==> src/rtl/seq_div.sv <==
// Iterative unsigned restoring divider resolving BPC quotient bits per clock,
// with a ready/valid operand handshake and a one-cycle divide-by-zero path.
module seq_div #(
  parameter int A_BW = 8,
  parameter int B_BW = 5,
  parameter int BPC  = 1
) (
  input  logic            clk,
  input  logic            rst_n,
  input  logic            i_in_valid,
  input  logic [A_BW-1:0] i_a,
  input  logic [B_BW-1:0] i_b,
  output logic            o_in_ready,
  output logic [A_BW-1:0] o_q,
  output logic [B_BW-1:0] o_r,
  output logic            o_out_valid,
  output logic            o_div_zero,
  output logic [50:0]     number
);

  // state | meaning
  // IDLE  | waiting for operands, ready high
  // CALC  | K iterations in progress, ready low
  // DONE  | result strobe cycle, ready high for back-to-back accept
  typedef enum logic [1:0] {S_IDLE, S_CALC, S_DONE} state_t;

  localparam int K  = A_BW / BPC;
  localparam int CW = (K > 1) ? $clog2(K) : 1;
  localparam logic [CW-1:0] K_LAST = CW'(K - 1);

  // Cell model: async-reset DFF 24T, full subtractor 28T, 2:1 mux 12T.
  localparam int N_FF     = 2 + A_BW + B_BW + (B_BW + 1) + CW + A_BW + B_BW + 2;
  localparam int N_STAGE  = BPC * (B_BW + 1);
  localparam int TR_TOTAL = 24 * N_FF + 28 * N_STAGE + 12 * N_STAGE;

  state_t            state_q;
  logic [A_BW-1:0]   a_q;
  logic [B_BW-1:0]   b_q;
  logic [B_BW:0]     rem_q;
  logic [CW-1:0]     cnt_q;
  logic [A_BW-1:0]   q_q;
  logic [B_BW-1:0]   r_q;
  logic              vld_q;
  logic              dz_q;

  logic [B_BW:0]     rem_s [0:BPC];
  logic [A_BW-1:0]   a_s   [0:BPC];
  logic [B_BW:0]     sh;
  logic [B_BW+1:0]   diff;
  logic [B_BW:0]     rem_d;
  logic [A_BW-1:0]   a_d;
  logic              accept;

  assign o_in_ready  = (state_q != S_CALC);
  assign accept      = i_in_valid & o_in_ready;
  assign o_q         = q_q;
  assign o_r         = r_q;
  assign o_out_valid = vld_q;
  assign o_div_zero  = dz_q;
  assign number      = 51'(TR_TOTAL);

  // Cascade of BPC shift/trial-subtract stages; the dividend register
  // fills with quotient bits from the LSB as its MSBs are consumed.
  always_comb begin
    sh   = '0;
    diff = '0;
    rem_s[0] = rem_q;
    a_s[0]   = a_q;
    for (int i = 0; i < BPC; i++) begin
      sh   = {rem_s[i][B_BW-1:0], a_s[i][A_BW-1]};
      diff = {1'b0, sh} - {2'b00, b_q};
      if (diff[B_BW+1]) begin
        rem_s[i+1] = sh;
        a_s[i+1]   = {a_s[i][A_BW-2:0], 1'b0};
      end else begin
        rem_s[i+1] = diff[B_BW:0];
        a_s[i+1]   = {a_s[i][A_BW-2:0], 1'b1};
      end
    end
    rem_d = rem_s[BPC];
    a_d   = a_s[BPC];
  end

  always_ff @(posedge clk or negedge rst_n) begin
    if (!rst_n) begin
      state_q <= S_IDLE;
      a_q     <= '0;
      b_q     <= '0;
      rem_q   <= '0;
      cnt_q   <= '0;
      q_q     <= '0;
      r_q     <= '0;
      vld_q   <= 1'b0;
      dz_q    <= 1'b0;
    end else begin
      vld_q <= 1'b0;
      case (state_q)
        S_IDLE, S_DONE: begin
          if (accept) begin
            a_q   <= i_a;
            b_q   <= i_b;
            rem_q <= '0;
            cnt_q <= '0;
            if (i_b == '0) begin
              q_q     <= '1;
              r_q     <= i_a[B_BW-1:0];
              dz_q    <= 1'b1;
              vld_q   <= 1'b1;
              state_q <= S_DONE;
            end else begin
              state_q <= S_CALC;
            end
          end else begin
            state_q <= S_IDLE;
          end
        end
        S_CALC: begin
          a_q   <= a_d;
          rem_q <= rem_d;
          cnt_q <= cnt_q + 1'b1;
          if (cnt_q == K_LAST) begin
            q_q     <= a_d;
            r_q     <= rem_d[B_BW-1:0];
            dz_q    <= 1'b0;
            vld_q   <= 1'b1;
            state_q <= S_DONE;
          end
        end
        default: state_q <= S_IDLE;
      endcase
    end
  end

endmodule
==> config.mk <==
export PLATFORM = asap7
export DESIGN_NAME = seq_div
export DESIGN_NICKNAME = d
export VERILOG_FILES = /design/src/rtl/seq_div.sv
export SDC_FILE = /design/constraint.sdc
export NUM_CORES = 1
export LEC_CHECK = 0
export ABC_AREA = 1
export BUFFER_PORTS_ARGS = -buffer_cell BUFx2_ASAP7_75t_R
export CAP_MARGIN = 5
export CORE_MARGIN = 1.2
export CORE_UTILIZATION = 30
export CORNER = BC
export CTS_CLUSTER_DIAMETER = 5
export DETAILED_ROUTE_END_ITERATION = 8
export HOLD_SLACK_MARGIN = 12.0
export SYNTH_ARGS = -nofsm -noshare
export SYNTH_HDL_FRONTEND = slang
export SYNTH_SLANG_ARGS = --single-unit
==> constraint.sdc <==
# times in ps, capacitances in fF
create_clock -name clk -period 220 [get_ports clk]
set_input_delay 22 -clock clk [delete_from_list [all_inputs] [get_ports clk]]
set_output_delay 22 -clock clk [all_outputs]
set_load 0.5 [all_outputs]
After elaboration in Yosys (flattened, before gate mapping). Cells that the tools add are included.

$add $sub $neg: 2. $mul: 0. Divide/modulo/power cells: 0. Magnitude comparators: 0. Equality and inequality tests: 7. Shifts and indexed selects: 0. Muxes and demuxes: 28. Bitwise operators: 1. Reductions and logical operators: 7.

Operators by type and width (count): 8-bit 2-to-1 mux (4); 8-bit case mux with 2 select lines (2); 5-bit 2-to-1 mux (5); 5-bit case mux with 2 select lines (2); 1-bit 2-to-1 mux (7); 6-bit by 5-bit subtractor with 7-bit output (1); 2-bit 2-to-1 mux (3); 2-bit != test (second input constant) (3); 3-bit case mux with 2 select lines (1); 5-bit zero test (1); 1-bit case mux with 2 select lines (2); 2-bit case mux with 2 select lines (1); 2-bit AND reduction (2); 4-bit AND reduction (1); 3-bit by 1-bit adder with 3-bit output (second input constant) (1); 3-bit equality test (second input constant) (1); 3-bit 2-to-1 mux (1); 2-bit by 1-bit equality test with 1-bit output (second input constant) (1); 2-bit equality test (second input constant) (1); 2-bit zero test (1); 2-bit by 1-bit != test with 1-bit output (second input constant) (1); 2-bit nonzero test (1); 2-bit OR reduction (1); 1-bit bitwise AND (1).

Flip-flop bits (word level): 38. Bits in latches: 0. RAM bits: 0. Memory bits (read-only): 0. Memories kept: 0.

Depth between registers and ports, before layout. Gate-level depths: netlist of run 1.

Word-level depth: 4. Depth in mapped cells: 11. Depth with buffers taken out: 11.

Worst setup path after synthesis of run 1. Ideal clock, no wire load.

Kind: flip-flop to flip-flop. Start point: register a_q[7]. End point: register q_q[0] (netlist: o_q[0]). Setup time: 14.8 ps. Arrival: 212.3 ps. Data required time: 205.2 ps. Setup slack: -7.1 ps. Stages on the path, launching flop included: 10. Path buffers: 0. Cell sequence: DFFASRHQNx1 > INVx1 > NOR2x1 > FAx1 > INVx1 > OAI21x1 > AOI21x1 > OAI21x1 > OA21x2 > AO21x1.

Word-level cells in the longest chain between the ends: 4.

RTL lines: start: declaration (RTL line 37) `logic [A_BW-1:0] a_q;`; start signal: assignment (RTL line 100) `a_q <= i_a;`; 6-bit by 5-bit subtractor with 7-bit output (RTL line 71) `diff = {1'b0, sh} - {2'b00, b_q};`; 1-bit 2-to-1 mux (RTL line 72) `if (diff[B_BW+1]) begin`; 8-bit 2-to-1 mux (RTL line 121) `if (cnt_q == K_LAST) begin`; 8-bit case mux with 2 select lines (RTL line 97) `case (state_q)`; end signal: assignment (RTL line 91) `q_q <= '0;`; end signal: assignment (RTL line 105) `q_q <= '1;`; end signal: assignment (RTL line 122) `q_q <= a_d;`; end: declaration (RTL line 41) `logic [A_BW-1:0] q_q;`.

No other way between the ends. The select of a mux whose other input is x is not followed. A chain may end at the register's enable or synchronous reset.

Worst setup path in the final report of run 1. Same ends and word-level chain as after synthesis.

==> flow_metrics.py, run 1 <==
metrics = {
    "floorplan": {
        "die-area_um2": 176,
        "io_pins": 83,
        "rows": 39,
        "chipHeight_um": 13.3,
        "start_util_pct": 31.1,
        "design.core.area_um2": 114,
        "chipWidth_um": 13.3,
    },
    "critical_path": {
        "cp-start-kind": "flip-flop",
        "r2r-end": "o_q[0]$_DFFE_PN0P_",
        "crit_chain": "INVx1 > NOR2x1 > FAx1 > BUFx3 > NOR2x1 > NOR2x1 > AOI21x1 > OAI21x1 > OA21x2 > AO21x1",
        "critPathKind": "reg -> reg",
        "slowest_delay_ps": 44,
        "cp_max_fo": 6,
        "arrival_ps": 245,
        "required_ps": 250,
        "critPathSlowestCell": "DFFASRHQNx1",
        "r2r_slack_ps": 5,
        "r2r_cells": 10,
        "rr_startpoint": "a_q[7]$_DFFE_PN0P_",
        "path_common_cell": "NOR2x1",
        "critPathCaptureType": "flip-flop",
    },
    "detailed_routing": {
        "via_count": 2374,
        "wire_per_inst_um": 1.51,
        "drc_errors": 0,
        "final_antenna_net_count": 0,
        "viasPerCell": 5.19,
        "drt-total-wl_um": 692,
        "drtIter0Drc": 69,
        "drt_pre_antenna_iters": 3,
    },
    "yosys": {
        "synth_top_cell_by_area": "DFFASRHQNx1",
        "yosys_warnings": 1,
        "ys.flop_type": "DFFASRHQNx1",
        "yosysUniqueCellTypes": 27,
        "synth_top_area_share_pct": 40.7,
        "synth_area_um2": 35.4,
        "netlist_instances": 279,
        "async_flop_share_pct": 100,
        "synth_common_cells": "BUFx2 (57), INVx1 (39), DFFASRHQNx1 (38), NOR2x1 (33), OAI21x1 (20)",
        "yosysMostFrequentCell": "BUFx2",
        "syn_area_per_cell_um2": 0.127,
        "synth_area_leaders": "DFFASRHQNx1 (41%), BUFx2 (12%), NOR2x1 (8.2%)",
        "yosysSeqAreaShare_pct": 40.7,
        "ys_seq_elements": 38,
    },
    "clock_tree": {
        "h-tree-depth": 2,
        "ctsRootBufferMaster": "BUFx4",
        "ctsLongestPathBuffers": 2,
        "cts_resized": 0,
        "numCtsBuffers": 5,
        "clkTransAtPathRegs_ps": 17,
        "cts_sinks": 38,
        "clkLatencyLatePin_ps": 42,
        "cts_tree": "done",
    },
    "finish": {
        "instances_no_fill": 457,
        "design_area_um2": 42.9,
        "layout-drive-gt1-share_pct": 25.6,
        "insertedDiodeCount": 0,
        "area_growth_pct": 21.2,
        "fillers": 605,
        "fin_nets": 396,
    },
    "placed_design": {
        "dp_slack_ps": 1.11,
        "placedInstanceArea_um2": 40.1,
        "io_buffers": 31,
        "place_inst": 425,
        "dp_hpwl_um": 546,
        "gp_congestion": 0.554,
    },
    "sta": {
        "worst_slew_pin_slew_ps": 133,
        "worst_slack_ps": 4.82,
        "rsz0062_at_grt": "yes",
        "max_freq_mhz": 4650,
        "drv_slew": 0,
        "finalCriticalPeriod_ps": 215,
        "slew_headroom_pct": 58.3,
        "setup_viol": 0,
        "clock_skew_ps": 2.35,
        "post-route-period-util_pct": 97.8,
        "hold_violations": 0,
    },
    "grt": {
        "grt_usage_pct": 4.76,
        "grt_pass1_wl_um": 1090,
        "overflow": 0,
        "grt_pass1_vias": 2305,
        "grt_max_degree": 39,
    },
    "pwr": {
        "p_leak_nw": 18.0,
        "power.density_nw_per_um2": 44900,
        "ir_drop_v": 0.00935,
    },
    "min_path": {
        "hp-class": "in -> async",
    },
    "job": {
        "cap_violations": 0,
    },
    "status": {
        "status": "complete, no violations",
    },
}
[repair_timing]
action,CTS,global route
hold endpoints to repair,57,0
hold buffers,22,0
setup buffers,1,1
pin swaps,2,6
setup endpoints to repair,5,11
[per-layer routing]
metal | global-route usage (%) | routed length (um)
M3 | 9.10 | 323
M5 | 2.11 | 47
M6 | 0 | 0
M2 | 10.5 | 269
M4 | 1.67 | 51
M7 | 0 | 0
[kinds of logic after synthesis]
kind of cell / Yosys count / synth area share (%)
buffers and inverters: 103 / 18.6
xor gates and xnor gates: 5 / 2.27
and+or+nand+nor: 62 / 16.4
other: 2 / 0.247
DFF: 38 / 40.7
adders and majority gates: 2 / 1.15
AOI/OAI and AO/OA: 67 / 20.6
[critical path: cells and delay by family (launching register included)]
kind	cells	cell delay [ps]
AOI/OAI and AO/OA	4	75
adders and majority gates	1	22
DFF	1	44
and+or+nand+nor	3	30
buffers and inverters	2	32
[power by group]
part           switching (mW)  internal, mW
combinational           0.641         0.518
clock                  0.0906         0.118
sequential              0.103         0.457
[sequential cells by signal (all words and copies together), names as in the netlist]
| register | count |
|---|---|
| o_out_valid | 1 |
| state_q | 2 |
| a_q | 8 |
| b_q | 5 |
| o_div_zero | 1 |
| o_r | 5 |
| o_q | 8 |
| rem_q | 5 |
| cnt_q | 3 |
[cell usage in the layout (no fill, tap or decap)]
cell / Yosys / layout
AND2x2: 4 / 4
AND2x4: 1 / 1
AND3x1: 4 / 4
AO21x1: 15 / 15
AO21x2: 7 / 7
AO32x1: 8 / 8
AOI21x1: 15 / 15
AOI22x1: 1 / 1
BUFx12: 0 / 2
BUFx2: 57 / 53
BUFx3: 1 / 12
BUFx4: 0 / 5
BUFx6f: 3 / 1
DFFASRHQNx1: 38 / 38
FAx1: 2 / 2
INVx1: 39 / 39
INVx2: 2 / 2
INVx3: 0 / 1
INVx4: 1 / 1
NAND2x1: 15 / 15
NAND2x2: 1 / 1
NOR2x1: 33 / 33
NOR2x2: 1 / 1
NOR3x1: 3 / 3
OA21x2: 1 / 1
OAI21x1: 20 / 20
TIEHIx1: 1 / 42
TIELOx1: 1 / 47
XNOR2x2: 3 / 3
XOR2x2: 2 / 2
[cell type report]
type | count | area, um^2 | area share (%)
Sequential cell | 38 | 14.4 | 33.6
Multi-Input combinational cell | 136 | 14.3 | 33.4
Timing Repair Buffer | 66 | 5.06 | 11.8
Tie cell | 89 | 3.89 | 9.07
Tap cell | 78 | 2.27 | 5.30
Inverter | 42 | 1.91 | 4.45
Clock buffer | 7 | 0.977 | 2.28
Clock inverter | 1 | 0.0729 | 0.170
[worst max path at each step]
| stage | startpoint | to | cells past startpoint | slack (ps) |
|---|---|---|---|---|
| 2_1_floorplan | a_q[7]$_DFFE_PN0P_ | o_q[0]$_DFFE_PN0P_ | 9 | -7 |
| 3_3_place_gp | a_q[7]$_DFFE_PN0P_ | rem_q[3]$_DFFE_PN0P_ | 10 | 2 |
| 3_5_place_dp | a_q[7]$_DFFE_PN0P_ | rem_q[3]$_DFFE_PN0P_ | 10 | 1 |
| 4_1_cts | a_q[7]$_DFFE_PN0P_ | rem_q[3]$_DFFE_PN0P_ | 11 | 1 |
| 5_1_grt | a_q[7]$_DFFE_PN0P_ | rem_q[4]$_DFFE_PN0P_ | 11 | -5 |
| 6_report | a_q[7]$_DFFE_PN0P_ | o_q[0]$_DFFE_PN0P_ | 10 | 5 |
[through the flow]
stage / hold slack (ps) / power, mW / TNS, ps / utilization (%)
after global routing: 13.9 / 2.01 / -27.9 / 37.7
after CTS: 14.0 / 1.94 / 0 / 37.7
after detailed placement: 38.7 / 1.71 / 0 / 35.2
final: 12.1 / 1.93 / 0 / 37.7
after global placement: 38.7 / 1.71 / 0 / 35.2
after floorplan: 5.10 / 1.55 / -54.0 / -
Note: power is estimated with default switching activity, not from simulation.
==> run 2: changes to the inputs <==
--- a/config.mk
+++ b/config.mk
@@ -6,13 +6,12 @@
 export NUM_CORES = 1
 export LEC_CHECK = 0
 export ABC_AREA = 1
-export BUFFER_PORTS_ARGS = -buffer_cell BUFx2_ASAP7_75t_R
-export CAP_MARGIN = 5
 export CORE_MARGIN = 1.2
 export CORE_UTILIZATION = 30
 export CORNER = BC
 export CTS_CLUSTER_DIAMETER = 5
 export DETAILED_ROUTE_END_ITERATION = 8
+export DONT_BUFFER_PORTS = 1
 export HOLD_SLACK_MARGIN = 12.0
 export SYNTH_ARGS = -nofsm -noshare
 export SYNTH_HDL_FRONTEND = slang
==> constraint.sdc (replaced) <==
# times in ps, capacitances in fF
create_clock -name clk -period 250 [get_ports clk]
set_input_delay 25 -clock clk [delete_from_list [all_inputs] [get_ports clk]]
set_output_delay 25 -clock clk [all_outputs]
set_load 0.5 [all_outputs]
==> run 2 against run 1 <==
  * Critical path depth rose by 1
  * First-iteration DRC count fell by 36%
  * Core utilization fell by 0.71 points
  * Via count rose by 3.5%
  * Die area did not move
  * Sequential power fell by 11%
  * Routed wire length rose by 3.5%
  * Sequential cell count did not move
  * Clock power fell by 16%
  * Cell count fell by 2.2%
==> flow_metrics.py, run 2 (synthesis results as in run 1) <==
metrics = {
    "status": {
        "status": "complete, no violations",
    },
    "placed_design": {
        "io_buffers": 0,
        "gp_congestion": 0.537,
        "place_inst": 391,
        "dp_hpwl_um": 549,
    },
    "critical_path": {
        "crit_chain": "INVx1 > NOR2x1 > FAx1 > INVx1 > OAI21x1 > AOI21x1 > OAI21x1 > NOR3x1 > OAI21x1 > NAND2x1 > BUFx2",
        "r2r_slack_ps": 11,
        "cp-start-kind": "flip-flop",
        "critPathKind": "reg -> reg",
        "critPathSlowestCell": "DFFASRHQNx1",
        "slowest_delay_ps": 50,
        "cp_max_fo": 6,
        "path_common_cell": "OAI21x1",
        "required_ps": 288,
        "arrival_ps": 277,
        "critPathCaptureType": "flip-flop",
    },
    "finish": {
        "fin_util_pct": 37.0,
        "layout_common_cells": "TIELOx1 (47), BUFx2 (45), TIEHIx1 (42), INVx1 (39), DFFASRHQNx1 (38)",
        "area_growth_pct": 18.9,
        "layout-drive-gt1-share_pct": 23.6,
        "mostFrequentLayoutCell": "TIELOx1",
        "instances_no_fill": 447,
        "fillers": 608,
        "fin_nets": 386,
        "insertedDiodeCount": 0,
    },
    "clock_tree": {
        "cts_tree": "done",
        "clkTransAtPathRegs_ps": 18,
        "h-tree-depth": 2,
        "cts_sinks": 38,
        "clkLatencyLatePin_ps": 42,
        "ctsRootBufferMaster": "BUFx4",
        "numCtsBuffers": 5,
        "ctsLongestPathBuffers": 2,
    },
    "pwr": {
        "clockPowerShare_pct": 10.2,
        "internal-power_uw": 969,
        "p_total_mw": 1.71,
        "p_switching_uw": 743,
        "p_seq_share_pct": 29.0,
        "ir_drop_v": 0.0104,
        "power_frac_comb_pct": 60.8,
        "power.density_nw_per_um2": 40600,
        "p_leak_nw": 17.6,
        "p_sw_share_pct": 43.4,
    },
    "sta": {
        "worst_slew_pin_slew_ps": 138,
        "clock_skew_ps": 2.53,
        "max_freq_mhz": 4190,
        "slew_headroom_pct": 57.0,
        "setup_viol": 0,
        "drv_slew": 0,
        "finalCriticalPeriod_ps": 239,
        "tns_ps": 0,
        "hold_slack_ps": 11.2,
        "rsz0062_at_grt": "no",
        "hold_violations": 0,
        "post-route-period-util_pct": 95.6,
    },
    "grt": {
        "overflow": 0,
        "grt_pass1_vias": 2306,
        "grt_pass1_wl_um": 1150,
        "grt_max_degree": 39,
        "grt_usage_pct": 5.00,
    },
    "detailed_routing": {
        "via_count": 2458,
        "viasPerCell": 5.50,
        "final_antenna_net_count": 0,
        "drc_errors": 0,
        "drtIter0Drc": 44,
        "drt_pre_antenna_iters": 3,
        "wire_per_inst_um": 1.60,
        "drt-total-wl_um": 716,
    },
    "floorplan": {
        "chipWidth_um": 13.3,
        "io_pins": 83,
        "chipHeight_um": 13.3,
        "design.core.area_um2": 114,
        "start_util_pct": 31.1,
        "die-area_um2": 176,
        "rows": 39,
    },
    "job": {
        "cap_violations": 0,
    },
    "min_path": {
        "hp-class": "in -> async",
    },
}
[run 2: per-layer routing]
| metal | routed length, um | GRT usage, % | vias to the layer above |
|---|---|---|---|
| M3 | 317 | 8.81 | 172 |
| M4 | 79 | 2.36 | 51 |
| M7 | 0 | 0 | - |
| M5 | 34 | 1.49 | 0 |
| M6 | 0 | 0 | 0 |
| M2 | 284 | 12.0 | 1328 |
| M1 | - | - | 907 |
[run 2: layout make-up]
| type | instances | area [um^2] | area share, % |
|---|---|---|---|
| Multi-Input combinational cell | 136 | 14.3 | 34.0 |
| Timing Repair Buffer | 56 | 4.30 | 10.2 |
| Sequential cell | 38 | 14.4 | 34.2 |
| Tap cell | 78 | 2.27 | 5.40 |
| Clock inverter | 1 | 0.0875 | 0.208 |
| Tie cell | 89 | 3.89 | 9.25 |
| Inverter | 42 | 1.91 | 4.54 |
| Clock buffer | 7 | 0.919 | 2.18 |
[run 2: timing repair]
action                     4_1_cts  5_1_grt
setup endpoints to repair        0        5
setup buffers                    0        3
hold buffers                    45        0
hold endpoints to repair        58        0
resized for setup                0        3
[run 2: power groups by stage]
stage | sequential [mW] | combinational, mW | clock [mW]
floorplan | 0.487 | 0.874 | 0
detailed placement | 0.502 | 0.922 | 0
finish | 0.496 | 1.04 | 0.175
CTS | 0.497 | 1.02 | 0.178
global route | 0.502 | 1.10 | 0.184
global placement | 0.501 | 0.917 | 0
[run 2: per-stage QoR]
stage	instance area (um^2)	worst slack (ps)
after floorplan	39.2	22.9
after global placement	37.5	18.9
after detailed placement	37.5	16.8
after CTS	41.8	3.00
after global routing	42.1	0.941
final	42.1	11.1
[run 2: worst paths after layout]
path,to,from,depth (start not counted)
max reg2reg,o_r[4]$_DFFE_PN0P_,a_q[7]$_DFFE_PN0P_,11
min,b_q[4]$_DFFE_PN0P_,rst_n,2
min reg2reg,rem_q[4]$_DFFE_PN0P_,rem_q[4]$_DFFE_PN0P_,1
max in group asynchronous,a_q[4]$_DFFE_PN0P_,rst_n,2
min in group clk,state_q[1]$_DFFE_PN0P_,i_b[3],4
max,o_r[4]$_DFFE_PN0P_,a_q[7]$_DFFE_PN0P_,11
[run 2: critical path: cells and delay by family (launching register included)]
family          cells  cell delay (ps)
compound gates      4               72
fa+ha+maj           1               28
simple gates        3               41
flops               1               50
buf+inv             3               44
